## src/rtl/hs_lane_sequencer_pkg.sv

```systemverilog
// hs_lane_sequencer_pkg: lane FSM states, sync byte, LP level constants and per-state output decode
package hs_lane_sequencer_pkg;
  typedef enum logic [2:0] {STOP, LP_RQST, LP_PREP, HS_ZERO, SYNC, DATA, TRAIL, EXIT} state_t;
  localparam logic [7:0] SYNC_BYTE = 8'hB8;
  localparam logic [1:0] LP11 = 2'b11;
  localparam logic [1:0] LP01 = 2'b01;
  localparam logic [1:0] LP00 = 2'b00;
  function automatic logic [1:0] lp_level(state_t s);
    return s == LP_RQST ? LP01 : (s == STOP || s == EXIT) ? LP11 : LP00;
  endfunction
  function automatic logic hs_on(state_t s);
    return s inside {HS_ZERO, SYNC, DATA, TRAIL};
  endfunction
endpackage

```

## src/rtl/hs_lane_sequencer_if.sv

```systemverilog
// hs_lane_sequencer_if: PPI request/data/ready plus LP levels, HS enable and DDR bit pair; master = PPI/PHY side, slave = sequencer
interface hs_lane_sequencer_if;
  logic       TxRequestHS;
  logic [7:0] TxDataHS;
  logic       TxReadyHS;
  logic       Stopstate;
  logic       LP_Dp;
  logic       LP_Dn;
  logic       HS_Enable;
  logic       Serial_B1;
  logic       Serial_B2;
  modport master (output TxRequestHS, TxDataHS, input TxReadyHS, Stopstate, LP_Dp, LP_Dn, HS_Enable, Serial_B1, Serial_B2);
  modport slave (input TxRequestHS, TxDataHS, output TxReadyHS, Stopstate, LP_Dp, LP_Dn, HS_Enable, Serial_B1, Serial_B2);
endinterface

```

## src/rtl/hs_lane_sequencer_serializer.sv

```systemverilog
// hs_byte_serializer: byte shift register emitting LSB-first bit pairs (b1 even, b2 odd), phase counter, ld strobe loads d, clr zeroes phase
module hs_byte_serializer (
  input  logic       clk,
  input  logic       rst_n,
  input  logic       clr,
  input  logic       ld,
  input  logic [7:0] d,
  output logic       b1,
  output logic       b2,
  output logic       last,
  output logic       pre_last
);
  logic [7:0] sr;
  logic [1:0] phase;
  always_ff @(posedge clk or negedge rst_n)
    if (!rst_n) begin
      sr <= '0;
      phase <= '0;
    end else begin
      sr <= ld ? d : {sr[7], sr[7], sr[7:2]};
      phase <= clr ? 2'd0 : phase + 2'd1;
    end
  assign b1 = sr[0];
  assign b2 = sr[1];
  assign last = phase == 2'd3;
  assign pre_last = phase == 2'd2;
endmodule

```

## src/rtl/hs_lane_sequencer.sv

```systemverilog
// hs_lane_sequencer: D-PHY TX lane LP->HS entry, byte serialization, trail and exit; ports TX_DDR_clk, TX_rst_n, bus (slave)
module hs_lane_sequencer
  import hs_lane_sequencer_pkg::*;
#(
  parameter int T_LPX = 8,
  parameter int T_HS_PREPARE = 6,
  parameter int HS_ZERO_BYTES = 4,
  parameter int T_HS_TRAIL = 8,
  parameter int T_HS_EXIT = 10,
  parameter int CNT_W = 8
) (
  input logic TX_DDR_clk,
  input logic TX_rst_n,
  hs_lane_sequencer_if.slave bus
);
  state_t state, state_nx;
  logic [CNT_W-1:0] cnt, cnt_nx;
  logic rdy, rdy_nx, ld, clr, b1, b2, last, pre_last, hs_en, stop;
  logic [1:0] lp;
  logic [7:0] d;
  hs_byte_serializer ser (
    .clk(TX_DDR_clk), .rst_n(TX_rst_n), .clr(clr), .ld(ld), .d(d),
    .b1(b1), .b2(b2), .last(last), .pre_last(pre_last)
  );
  always_comb begin
    state_nx = state;
    cnt_nx = cnt - 1'b1;
    rdy_nx = 1'b0;
    ld = 1'b0;
    clr = 1'b0;
    d = '0;
    case (state)
      STOP: if (bus.TxRequestHS) begin
        state_nx = LP_RQST;
        cnt_nx = CNT_W'(T_LPX - 1);
      end
      LP_RQST: if (!bus.TxRequestHS) state_nx = STOP;
      else if (cnt == '0) begin
        state_nx = LP_PREP;
        cnt_nx = CNT_W'(T_HS_PREPARE - 1);
      end
      LP_PREP: if (!bus.TxRequestHS) state_nx = STOP;
      else if (cnt == '0) begin
        state_nx = HS_ZERO;
        cnt_nx = CNT_W'(HS_ZERO_BYTES * 4 - 1);
        ld = 1'b1;
        clr = 1'b1;
      end
      HS_ZERO: if (cnt == '0) begin
        state_nx = SYNC;
        ld = 1'b1;
        d = SYNC_BYTE;
      end
      // TxReadyHS is registered, so the request is sampled one pair early to show ready during the last pair
      SYNC, DATA: begin
        rdy_nx = pre_last && bus.TxRequestHS;
        if (last) begin
          state_nx = rdy ? DATA : TRAIL;
          ld = 1'b1;
          d = rdy ? bus.TxDataHS : {8{~b2}};
          cnt_nx = CNT_W'(T_HS_TRAIL - 1);
        end
      end
      TRAIL: if (cnt == '0) begin
        state_nx = EXIT;
        cnt_nx = CNT_W'(T_HS_EXIT - 1);
        ld = 1'b1;
      end
      EXIT: if (cnt == '0) state_nx = STOP;
    endcase
  end
  always_ff @(posedge TX_DDR_clk or negedge TX_rst_n)
    if (!TX_rst_n) begin
      state <= STOP;
      cnt <= '0;
      rdy <= 1'b0;
      lp <= LP11;
      hs_en <= 1'b0;
      stop <= 1'b1;
    end else begin
      state <= state_nx;
      cnt <= cnt_nx;
      rdy <= rdy_nx;
      lp <= lp_level(state_nx);
      hs_en <= hs_on(state_nx);
      stop <= state_nx == STOP;
    end
  assign bus.TxReadyHS = rdy;
  assign bus.Stopstate = stop;
  assign bus.LP_Dp = lp[1];
  assign bus.LP_Dn = lp[0];
  assign bus.HS_Enable = hs_en;
  assign bus.Serial_B1 = b1;
  assign bus.Serial_B2 = b2;
endmodule

```

## src/flat_wrapper.sv

```systemverilog
// flat-port wrapper written by rule: the top's interface ports become plain ports
module hs_lane_sequencer_flat import hs_lane_sequencer_pkg::*;
#(
  parameter int T_LPX = 8,
  parameter int T_HS_PREPARE = 6,
  parameter int HS_ZERO_BYTES = 4,
  parameter int T_HS_TRAIL = 8,
  parameter int T_HS_EXIT = 10,
  parameter int CNT_W = 8
)
  (TX_DDR_clk, TX_rst_n, bus_TxRequestHS, bus_TxDataHS, bus_TxReadyHS, bus_Stopstate, bus_LP_Dp, bus_LP_Dn, bus_HS_Enable, bus_Serial_B1, bus_Serial_B2);
  hs_lane_sequencer_if bus_i ();
  input logic TX_DDR_clk;
  input logic TX_rst_n;
  input wire logic [$bits(bus_i.TxRequestHS)-1:0] bus_TxRequestHS;
  input wire logic [$bits(bus_i.TxDataHS)-1:0] bus_TxDataHS;
  output wire logic [$bits(bus_i.TxReadyHS)-1:0] bus_TxReadyHS;
  output wire logic [$bits(bus_i.Stopstate)-1:0] bus_Stopstate;
  output wire logic [$bits(bus_i.LP_Dp)-1:0] bus_LP_Dp;
  output wire logic [$bits(bus_i.LP_Dn)-1:0] bus_LP_Dn;
  output wire logic [$bits(bus_i.HS_Enable)-1:0] bus_HS_Enable;
  output wire logic [$bits(bus_i.Serial_B1)-1:0] bus_Serial_B1;
  output wire logic [$bits(bus_i.Serial_B2)-1:0] bus_Serial_B2;
  assign bus_i.TxRequestHS = bus_TxRequestHS;
  assign bus_i.TxDataHS = bus_TxDataHS;
  assign bus_TxReadyHS = bus_i.TxReadyHS;
  assign bus_Stopstate = bus_i.Stopstate;
  assign bus_LP_Dp = bus_i.LP_Dp;
  assign bus_LP_Dn = bus_i.LP_Dn;
  assign bus_HS_Enable = bus_i.HS_Enable;
  assign bus_Serial_B1 = bus_i.Serial_B1;
  assign bus_Serial_B2 = bus_i.Serial_B2;
  hs_lane_sequencer #(.T_LPX(T_LPX), .T_HS_PREPARE(T_HS_PREPARE), .HS_ZERO_BYTES(HS_ZERO_BYTES), .T_HS_TRAIL(T_HS_TRAIL), .T_HS_EXIT(T_HS_EXIT), .CNT_W(CNT_W)) u_core (.TX_DDR_clk(TX_DDR_clk), .TX_rst_n(TX_rst_n), .bus(bus_i));
endmodule
```

## config.mk

```make
export PLATFORM = asap7
export DESIGN_NAME = hs_lane_sequencer_flat
export DESIGN_NICKNAME = d
export VERILOG_FILES = /design/src/rtl/hs_lane_sequencer_pkg.sv /design/src/rtl/hs_lane_sequencer_if.sv /design/src/rtl/hs_lane_sequencer_serializer.sv /design/src/rtl/hs_lane_sequencer.sv /design/src/flat_wrapper.sv
export SDC_FILE = /design/constraint.sdc
export NUM_CORES = 1
export LEC_CHECK = 0
export BUFFER_PORTS_ARGS = -buffer_cell BUFx2_ASAP7_75t_R
export CAP_MARGIN = 20
export CORE_AREA = 0.5 0.5 6.8 7
export CORNER = TC
export CTS_BUF_LIST = BUFx4_ASAP7_75t_R
export CTS_CLUSTER_SIZE = 12
export DETAILED_ROUTE_END_ITERATION = 6
export DIE_AREA = 0 0 7.3 7.5
export GPL_TIMING_DRIVEN = 0
export PLACE_DENSITY = 0.86
export SKIP_CTS_REPAIR_TIMING = 1
export SLEW_MARGIN = 20
export SYNTH_ARGS = -nofsm -noshare
export SYNTH_HDL_FRONTEND = slang
export SYNTH_SLANG_ARGS = --single-unit
```

## constraint.sdc

```tcl
# times in ps, capacitances in fF
create_clock -name TX_DDR_clk -period 290 [get_ports TX_DDR_clk]
set_clock_uncertainty 5 [all_clocks]
set_input_delay 29 -clock TX_DDR_clk [delete_from_list [all_inputs] [get_ports TX_DDR_clk]]
set_output_delay 29 -clock TX_DDR_clk [all_outputs]
set_load 10 [all_outputs]
```

==> results of run 1 <==
==> sequential cells by signal (all words and copies together) (netlist names) <==
signal,flops
u_core.cnt,8
u_core.bus.TxReadyHS,1
u_core.ser.phase,2
u_core.lp,2
u_core.ser.sr,8
u_core.bus.HS_Enable,1
u_core.bus.Stopstate,1
u_core.state,3
==> worst reg2reg max path, stage delays in order (launching register included) <==
cell         delay (ps)
DFFASRHQNx1          74
AND4x2               55
AND2x4               28
BUFx3                20
AO21x1               18
OR3x1                19
BUFx6f               19
AO21x1               20
AND2x4               18
==> cells by family (layout without fill, tap and decap cells) <==
kind of cell | count (synthesis) | after routing
simple gates | 36 | 36
buf+inv | 25 | 62
flops | 26 | 26
xor+xnor | 5 | 5
compound gates | 47 | 47
other cells | 1 | 26
==> power by group through the flow <==
stage                     registers (mW)  logic [mW]  clock network, mW
after global placement             0.184       0.268                  0
after CTS                          0.183       0.273             0.0533
after global routing               0.183       0.312             0.0563
after detailed placement           0.186       0.272                  0
final                              0.181       0.300             0.0526
after floorplan                    0.181       0.240                  0
==> stage by stage <==
| stage | hold slack [ps] | total power, mW | util, % |
|---|---|---|---|
| 2_1_floorplan | -2.67 | 0.421 | - |
| 3_3_place_gp | 46.1 | 0.451 | 62.7 |
| 3_5_place_dp | 46.9 | 0.458 | 62.7 |
| 4_1_cts | -15.4 | 0.509 | 63.7 |
| 5_1_grt | -0.984 | 0.551 | 67.9 |
| 6_report | -2.54 | 0.534 | 67.9 |
==> layout by cell type (no fill, tap or decap) <==
master       count
BUFx4            3
AOI211x1         1
OA211x2          2
XOR2x2           2
AND3x2           1
BUFx3           15
BUFx12f          1
BUFx6f           2
NAND2x1          5
OA22x2           1
XNOR2x2          3
AOI21x1          4
INVx1           19
AND3x1           4
AND4x2           1
AND2x4           2
AO21x1          19
INVx3            1
INVx2            1
OAI21x1          4
AND4x1           3
DFFASRHQNx1     26
NOR2x2           1
NOR2x1           5
OR3x1            6
BUFx2           20
OA21x2           6
AO221x1          1
AND2x2           7
TIEHIx1         26
OR2x6            1
AO21x2           1
AO32x1           8
==> layer usage <==
| metal | track usage [%] | vias to the layer above | share of wire, % |
|---|---|---|---|
| M2 | 18.3 | 832 | 34 |
| M1 | - | 579 | - |
| M6 | 0 | 0 | 0 |
| M5 | 3.04 | 0 | 4.1 |
| M3 | 17.5 | 78 | 54 |
| M4 | 1.28 | 15 | 6.9 |
| M7 | 0 | - | 0 |
==> worst paths after layout <==
path | slack [ps] | end | cells past startpoint | start
max | 2 | u_core.bus.HS_Enable | 8 | u_core.cnt[0]
min | -3 | u_core.cnt[7] | 2 | TX_rst_n
max reg2reg | 2 | u_core.bus.HS_Enable | 8 | u_core.cnt[0]
min reg2reg | 59 | u_core.ser.sr[1] | 2 | u_core.ser.sr[3]
max in group asynchronous | 215 | u_core.cnt[1] | 3 | TX_rst_n
min in group TX_DDR_clk | 2 | u_core.ser.sr[7] | 3 | bus_TxDataHS[7]
==> area by class of cell <==
class	count	share of cell area, %
Timing Repair Buffer	33	9.97
Tap cell	46	5.13
Clock inverter	1	0.279
Buffer	5	2.73
Tie cell	26	4.35
Inverter	20	3.40
Sequential cell	26	37.7
Clock buffer	3	1.17
Multi-Input combinational cell	88	35.3
==> flow_metrics.env, run 1 <==
export IMPL_yosysSeqAreaShare_pct=47.9
export IMPL_slowest_delay_ps=74
export IMPL_die_area_um2=54.8
export IMPL_grt_max_degree=27
export IMPL_fin_cells=248
export IMPL_nets=214
export IMPL_yosysTopAreaCell="DFFASRHQNx1"
export IMPL_required_ps=325
export IMPL_root_buffer="BUFx4"
export IMPL_min_path_type="in -> async"
export IMPL_core_area_um2=38.6
export IMPL_drc=0
export IMPL_yosysUniqueCellTypes=30
export IMPL_multiInputGateArea_um2=9.24
export IMPL_maxSlewViolCount=0
export IMPL_syn_avg_cell_area_um2=0.147
export IMPL_drt_iter0_drc=56
export IMPL_numCtsBuffers=3
export IMPL_synth_compound_area_share_pct=24.0
export IMPL_grt_overflow=0
export IMPL_hpwl_um=260
export IMPL_wl_m3_um=197
export IMPL_finalCriticalPeriod_ps=288
export IMPL_final_area_um2=26.2
export IMPL_pwr_share_seq_pct=33.9
export IMPL_cp_max_fo=7
export IMPL_fmax_mhz=3470
export IMPL_rsz0062_at_grt="yes"
export IMPL_hold_violations=10
export IMPL_cellPowerDensity_nw_per_um2=20400
export IMPL_routabilityCongestion=0.471
export IMPL_cts_max_level=1
export IMPL_sw_frac_of_total_pct=40.4
export IMPL_via_per_inst=6.06
export IMPL_synth_commonest_cells="DFFASRHQNx1 (26), AO21x1 (19), INVx1 (19)"
export IMPL_wl_m4_um=25
export IMPL_synth_area_leaders="DFFASRHQNx1 (48%), AO21x1 (8.1%), AO32x1 (4.5%)"
export IMPL_synthArstFlopShare_pct=100
export IMPL_cp_arrival_ps=324
export IMPL_synth_warnings=1
export IMPL_grt_pass1_vias=1315
export IMPL_rows=23
export IMPL_relSlewSlack_pct=63.7
export IMPL_synth_xor_area_share_pct=3.90
export IMPL_syn2layout_area_growth_pct=27.1
export IMPL_fin_crit_sh_pct=99.4
export IMPL_grtUsageTotal_pct=8.22
export IMPL_grt_pass1_wl_um=575
export IMPL_synth_comb_area_leader="compound AO/OA/AOI/OAI gates"
export IMPL_clockPowerShare_pct=9.9
export IMPL_register_area_um2=9.86
export IMPL_synth_most_common_cell="DFFASRHQNx1"
export IMPL_crit_chain="AND4x2 > AND2x4 > BUFx3 > AO21x1 > OR3x1 > BUFx6f > AO21x1 > AND2x4"
export IMPL_dpl_cell_count=227
export IMPL_p_comb_share_pct=56.2
export IMPL_intPower_mw=0.318
export IMPL_vias=1504
export IMPL_synthSimpleGateAreaFrac_pct=16.9
export IMPL_whs_ps=-2.54
export IMPL_synthAdderAreaFrac_pct=0
export IMPL_crit_slowest_cell="DFFASRHQNx1"
export IMPL_synth_cells=140
export IMPL_drive_above_1_share_pct=35.1
export IMPL_setup_violations_final=0
export IMPL_clk_pin_slew_ps=29
export IMPL_violations="hold timing"
export IMPL_criticalPathCategory="reg -> reg"
export IMPL_critPathBufInv=2
export IMPL_clkSinkCount=26
export IMPL_end_kind="flip-flop"
export IMPL_io_buffers=16
export IMPL_firstDrtPassIters=2
export IMPL_dpl_instance_area_um2=24.2
export IMPL_cp_top_family="simple AND/OR/NAND/NOR gates"
export IMPL_synth_top_area_share_pct=47.9
export IMPL_ant_nets=0
export IMPL_irDropWorstVdd_mv=5.52
export IMPL_drt_m2_wl_um=124
export IMPL_pin_count=18
export IMPL_die_x_um=7.30
export IMPL_switchingPower_mw=0.216
export IMPL_clockBufferDepth=2
export IMPL_synthFlopType="DFFASRHQNx1"
export IMPL_maxCapViolCount=0
export IMPL_cp_start_kind="flip-flop"
export IMPL_initial_utilization_pct=53.4
export IMPL_outcome="complete, but fails checks"
export IMPL_wl_um=362
export IMPL_clk_latency_ps=55
export IMPL_fillerInstances=206
export IMPL_post_place_ws_ps=-13.7
export IMPL_antenna_cells=0
export IMPL_syn_cell_area_um2=20.6
export IMPL_die_h_um=7.50
export IMPL_cts_tree="built"
export IMPL_wl_per_cell_um=1.46
export IMPL_power_leakage_nw=21.2
export IMPL_layout_setup_ws_ps=1.69
export IMPL_fin_tns_setup_ps=0
export IMPL_ys_ff_latch=26
export IMPL_worstMarginPinSlew_ps=116
Power figures use the tool's default switching activity.
==> inputs of run 2 (changes only) <==
--- a/config.mk
+++ b/config.mk
@@ -14,7 +14,7 @@
 export DETAILED_ROUTE_END_ITERATION = 6
 export DIE_AREA = 0 0 7.3 7.5
 export GPL_TIMING_DRIVEN = 0
-export PLACE_DENSITY = 0.86
+export PLACE_DENSITY = 0.78
 export SKIP_CTS_REPAIR_TIMING = 1
 export SLEW_MARGIN = 20
 export SYNTH_ARGS = -nofsm -noshare
==> flow_metrics.env, run 2 (same netlist as run 1, synthesis figures left out) <==
export IMPL_worstMarginPinSlew_ps=113
export IMPL_r2r_start="u_core.cnt[1]"
export IMPL_wl_per_cell_um=1.46
export IMPL_crit_slowest_cell="DFFASRHQNx1"
export IMPL_cellPowerDensity_nw_per_um2=20600
export IMPL_outcome="complete, but fails checks"
export IMPL_endpoint="u_core.lp[0]"
export IMPL_root_buffer="BUFx4"
export IMPL_hpwl_um=251
export IMPL_drc=0
export IMPL_via_per_inst=6.02
export IMPL_fillerInstances=210
export IMPL_drt_iter0_drc=60
export IMPL_maxSlewViolCount=0
export IMPL_nets=208
export IMPL_die_h_um=7.50
export IMPL_grt_overflow=0
export IMPL_required_ps=324
export IMPL_rrSetupSlack_ps=7
export IMPL_reg_top3="u_core.cnt (8), u_core.ser.sr (8), u_core.state (3)"
export IMPL_die_x_um=7.30
export IMPL_dpl_cell_count=227
export IMPL_whs_ps=-0.195
export IMPL_cts_max_level=1
export IMPL_cts_tree="built"
export IMPL_core_area_um2=38.6
export IMPL_fin_cells=241
export IMPL_grtUsageTotal_pct=8.23
export IMPL_reg2reg_depth=6
export IMPL_grt_pass1_vias=1304
export IMPL_pin_count=18
export IMPL_clk_latency_ps=53
export IMPL_final_area_um2=25.5
export IMPL_crit_chain="AND4x2 > BUFx3 > AND3x1 > XNOR2x2 > OR2x6 > NAND2x1"
export IMPL_end_kind="flip-flop"
export IMPL_wl_um=353
export IMPL_cp_arrival_ps=317
export IMPL_timing_rr_end="u_core.lp[0]"
export IMPL_vias=1451
export IMPL_fin_crit_sh_pct=97.6
export IMPL_finalCriticalPeriod_ps=283
export IMPL_criticalPathCategory="reg -> reg"
export IMPL_crit_start="u_core.cnt[1]"
export IMPL_firstDrtPassIters=3
export IMPL_dpl_instance_area_um2=24.2
export IMPL_antenna_cells=0
export IMPL_rows=23
export IMPL_grt_pass1_wl_um=568
export IMPL_grt_max_degree=27
export IMPL_drive_above_1_share_pct=32.8
export IMPL_fmax_mhz=3530
export IMPL_numCtsBuffers=3
export IMPL_clkSinkCount=26
export IMPL_clk_pin_slew_ps=26
export IMPL_io_buffers=16
export IMPL_die_area_um2=54.8
export IMPL_violations="hold timing"
export IMPL_hold_violations=3
export IMPL_slowest_delay_ps=73
export IMPL_clockBufferDepth=2
export IMPL_irDropWorstVdd_mv=5.83
export IMPL_routabilityCongestion=0.474
export IMPL_syn2layout_area_growth_pct=23.7
export IMPL_initial_utilization_pct=53.4
export IMPL_setup_violations_final=0
export IMPL_rsz0062_at_grt="no"
export IMPL_cp_max_fo=5
export IMPL_layout_common_cells="DFFASRHQNx1 (26), TIEHIx1 (26), INVx1 (19), BUFx2 (19), AO21x1 (19)"
export IMPL_cp_start_kind="flip-flop"
export IMPL_power_leakage_nw=19.6
export IMPL_ant_nets=0
export IMPL_min_path_type="in -> async"
export IMPL_maxCapViolCount=0
export IMPL_relSlewSlack_pct=64.7
export IMPL_final_util_pct=66.0
==> run 2: changes by cell type in the layout (fill, tap and decap cells not counted), sizes merged <==
cell  change
INV       -1
BUF       -6
==> run 2: stage by stage <==
step / TNS [ps] / setup WS (ps) / power [mW] / hold WS, ps
3_3_place_gp: -20.0 / -10.4 / 0.452 / 46.2
6_report: 0 / 7.01 / 0.526 / -0.195
4_1_cts: -29.1 / -12.1 / 0.504 / -13.9
3_5_place_dp: -31.3 / -13.9 / 0.457 / 46.9
2_1_floorplan: 0 / 0.416 / 0.421 / -2.67
5_1_grt: 0 / 1.45 / 0.543 / 1.73
==> run 2: worst max-delay path, delay by kind of cell (launching register included) <==
kind / cells / cell delay (ps)
XOR/XNOR: 1 / 43
AND/OR/NAND/NOR: 4 / 123
buffers and inverters: 1 / 23
flip-flops: 1 / 73
==> run 2: layout make-up <==
type | instances | area, µm² | area share, %
buffer | 5 | 0.598 | 2.35
clock buffer | 3 | 0.306 | 1.20
inverter | 20 | 0.889 | 3.49
multi-input combinational | 88 | 9.24 | 36.3
sequential | 26 | 9.86 | 38.7
tap | 46 | 1.34 | 5.27
tie | 26 | 1.14 | 4.46
timing repair buffer | 27 | 2.10 | 8.24
==> run 2: worst min-delay path by stage <==
stage | end | slack, ps
2_1_floorplan | u_core.bus.Stopstate | -3
5_1_grt | u_core.cnt[1] | 2
3_5_place_dp | u_core.cnt[1] | 47
3_3_place_gp | u_core.cnt[0] | 46
6_report | u_core.cnt[5] | -0.2
4_1_cts | u_core.cnt[1] | -14
==> run 2: routing by layer <==
layer	track usage, %	share of wire (%)	vias up	wire [µm]
M4	1.52	7.6	16	27
M2	19.5	34	797	120
M1	-	-	566	-
M3	16.8	55	72	194
M6	0	0	0	0
M5	2.48	2.5	0	9
M7	0	0	-	0
==> run 2: report_power, final <==
group / internal (mW) / total, mW / switching [mW] / leakage [nW]
Sequential: 0.151 / 0.181 / 0.0299 / 4.17
Combinational: 0.145 / 0.297 / 0.152 / 15.1
Clock: 0.0190 / 0.0483 / 0.0293 / 0.358
==> inputs of run 3 (changes only) <==
--- a/config.mk
+++ b/config.mk
@@ -15,6 +15,7 @@
 export DIE_AREA = 0 0 7.3 7.5
 export GPL_TIMING_DRIVEN = 0
 export PLACE_DENSITY = 0.78
+export REMOVE_ABC_BUFFERS = 1
 export SKIP_CTS_REPAIR_TIMING = 1
 export SLEW_MARGIN = 20
 export SYNTH_ARGS = -nofsm -noshare
==> flow_metrics.env, run 3 (same netlist as run 1, synthesis figures left out) <==
export IMPL_outcome="finished, final reports clean"
export IMPL_nets=210
export IMPL_drive_above_1_share_pct=33.8
export IMPL_hpwl_um=257
export IMPL_finalCriticalPeriod_ps=280
export IMPL_clockPowerShare_pct=9.7
export IMPL_power_leakage_nw=20.0
export IMPL_antenna_cells=0
export IMPL_cp_arrival_ps=311
export IMPL_routabilityCongestion=0.486
export IMPL_via_per_inst=6.10
export IMPL_end_kind="flip-flop"
export IMPL_ant_nets=0
export IMPL_layout_setup_ws_ps=10.1
export IMPL_fmax_mhz=3570
export IMPL_grt_overflow=0
export IMPL_wl_um=370
export IMPL_maxCapViolCount=0
export IMPL_io_buffers=17
export IMPL_wl_m4_um=31
export IMPL_die_x_um=7.30
export IMPL_grt_max_degree=27
export IMPL_relSlewSlack_pct=62.7
export IMPL_fin_cells=244
export IMPL_worstMarginPinSlew_ps=119
export IMPL_firstDrtPassIters=3
export IMPL_min_path_type="in -> async"
export IMPL_wl_m3_um=203
export IMPL_vias=1489
export IMPL_clkSinkCount=26
export IMPL_switchingPower_mw=0.214
export IMPL_required_ps=321
export IMPL_die_area_um2=54.8
export IMPL_irDropWorstVdd_mv=6.47
export IMPL_numCtsBuffers=3
export IMPL_cp_start_kind="flip-flop"
export IMPL_core_area_um2=38.6
export IMPL_die_h_um=7.50
export IMPL_fin_tns_setup_ps=0
export IMPL_syn2layout_area_growth_pct=24.6
export IMPL_cp_max_fo=5
export IMPL_cellPowerDensity_nw_per_um2=20600
export IMPL_clk_pin_slew_ps=27
export IMPL_fin_crit_sh_pct=96.5
export IMPL_drt_m2_wl_um=126
export IMPL_root_buffer="BUFx4"
export IMPL_rows=23
export IMPL_p_comb_share_pct=56.6
export IMPL_final_util_pct=66.5
export IMPL_clockBufferDepth=2
export IMPL_hold_violations=0
export IMPL_intPower_mw=0.314
export IMPL_dpl_cell_count=223
export IMPL_sw_frac_of_total_pct=40.5
export IMPL_pwr_share_seq_pct=33.6
export IMPL_post_place_ws_ps=-31.6
export IMPL_grt_pass1_vias=1379
export IMPL_reg_top3="u_core.cnt (8), u_core.ser.sr (8), u_core.state (3)"
export IMPL_maxSlewViolCount=0
export IMPL_wl_per_cell_um=1.52
export IMPL_cts_max_level=1
export IMPL_grt_pass1_wl_um=605
export IMPL_cts_tree="built"
export IMPL_dpl_instance_area_um2=23.7
export IMPL_rsz0062_at_grt="no"
export IMPL_criticalPathCategory="reg -> reg"
export IMPL_initial_utilization_pct=53.4
export IMPL_drt_iter0_drc=19
export IMPL_grtUsageTotal_pct=8.71
export IMPL_pin_count=18
export IMPL_setup_violations_final=0
export IMPL_clk_latency_ps=55
export IMPL_final_area_um2=25.6
export IMPL_layout_common_cells="DFFASRHQNx1 (26), TIEHIx1 (26), INVx1 (19), AO21x1 (19), BUFx2 (19)"
export IMPL_drc=0
run 3: stage by stage:
step	hold WS, ps	total power [mW]
after floorplan	-2.67	0.409
after global placement	46.6	0.441
after detailed placement	47.3	0.447
after CTS	-14.2	0.496
after global routing	2.48	0.544
final	1.09	0.527
run 3: worst max-delay path, stage by stage (launching register included):
cell	delay (ps)
DFFASRHQNx1	72
AND4x2	51
BUFx3	23
NAND2x1	8
AO221x1	30
AO21x2	30
OR2x6	29
OAI21x1	12
run 3: worst paths after layout:
path	start	endpoint	slack [ps]	cells after the start
min in group TX_DDR_clk	bus_TxDataHS[7]	u_core.ser.sr[7]	6	3
max	u_core.cnt[0]	u_core.lp[1]	10	7
min reg2reg	u_core.ser.sr[4]	u_core.ser.sr[2]	59	2
max reg2reg	u_core.cnt[0]	u_core.lp[1]	10	7
min	TX_rst_n	u_core.ser.sr[2]	1	2
max in group asynchronous	TX_rst_n	u_core.bus.Stopstate	223	2
run 3: cell type report:
| class | count | area [µm²] |
|---|---|---|
| timing repair buffer | 34 | 2.81 |
| multi-input combinational | 88 | 9.24 |
| inverter | 20 | 0.889 |
| tap | 46 | 1.34 |
| tie | 26 | 1.14 |
| sequential | 26 | 9.86 |
| clock inverter | 1 | 0.0583 |
| clock buffer | 3 | 0.306 |
| fill | 211 | 12.9 |
run 3: power groups by stage:
stage                     Clock [mW]  Combinational, mW  Sequential [mW]
after detailed placement           0              0.256            0.191
after CTS                     0.0517              0.257            0.188
final                         0.0514              0.298            0.177
after floorplan                    0              0.224            0.185
after global routing          0.0542              0.310            0.180
after global placement             0              0.252            0.189
run 3: routing by layer:
| metal | part of all wire, % | vias to the layer above | GRT usage [%] |
|---|---|---|---|
| M1 | - | 571 | - |
| M2 | 34 | 818 | 19.3 |
| M3 | 55 | 91 | 18.6 |
| M4 | 8.4 | 9 | 1.92 |
| M5 | 2.2 | 0 | 2.64 |
| M6 | 0 | 0 | 0 |
| M7 | 0 | - | 0 |
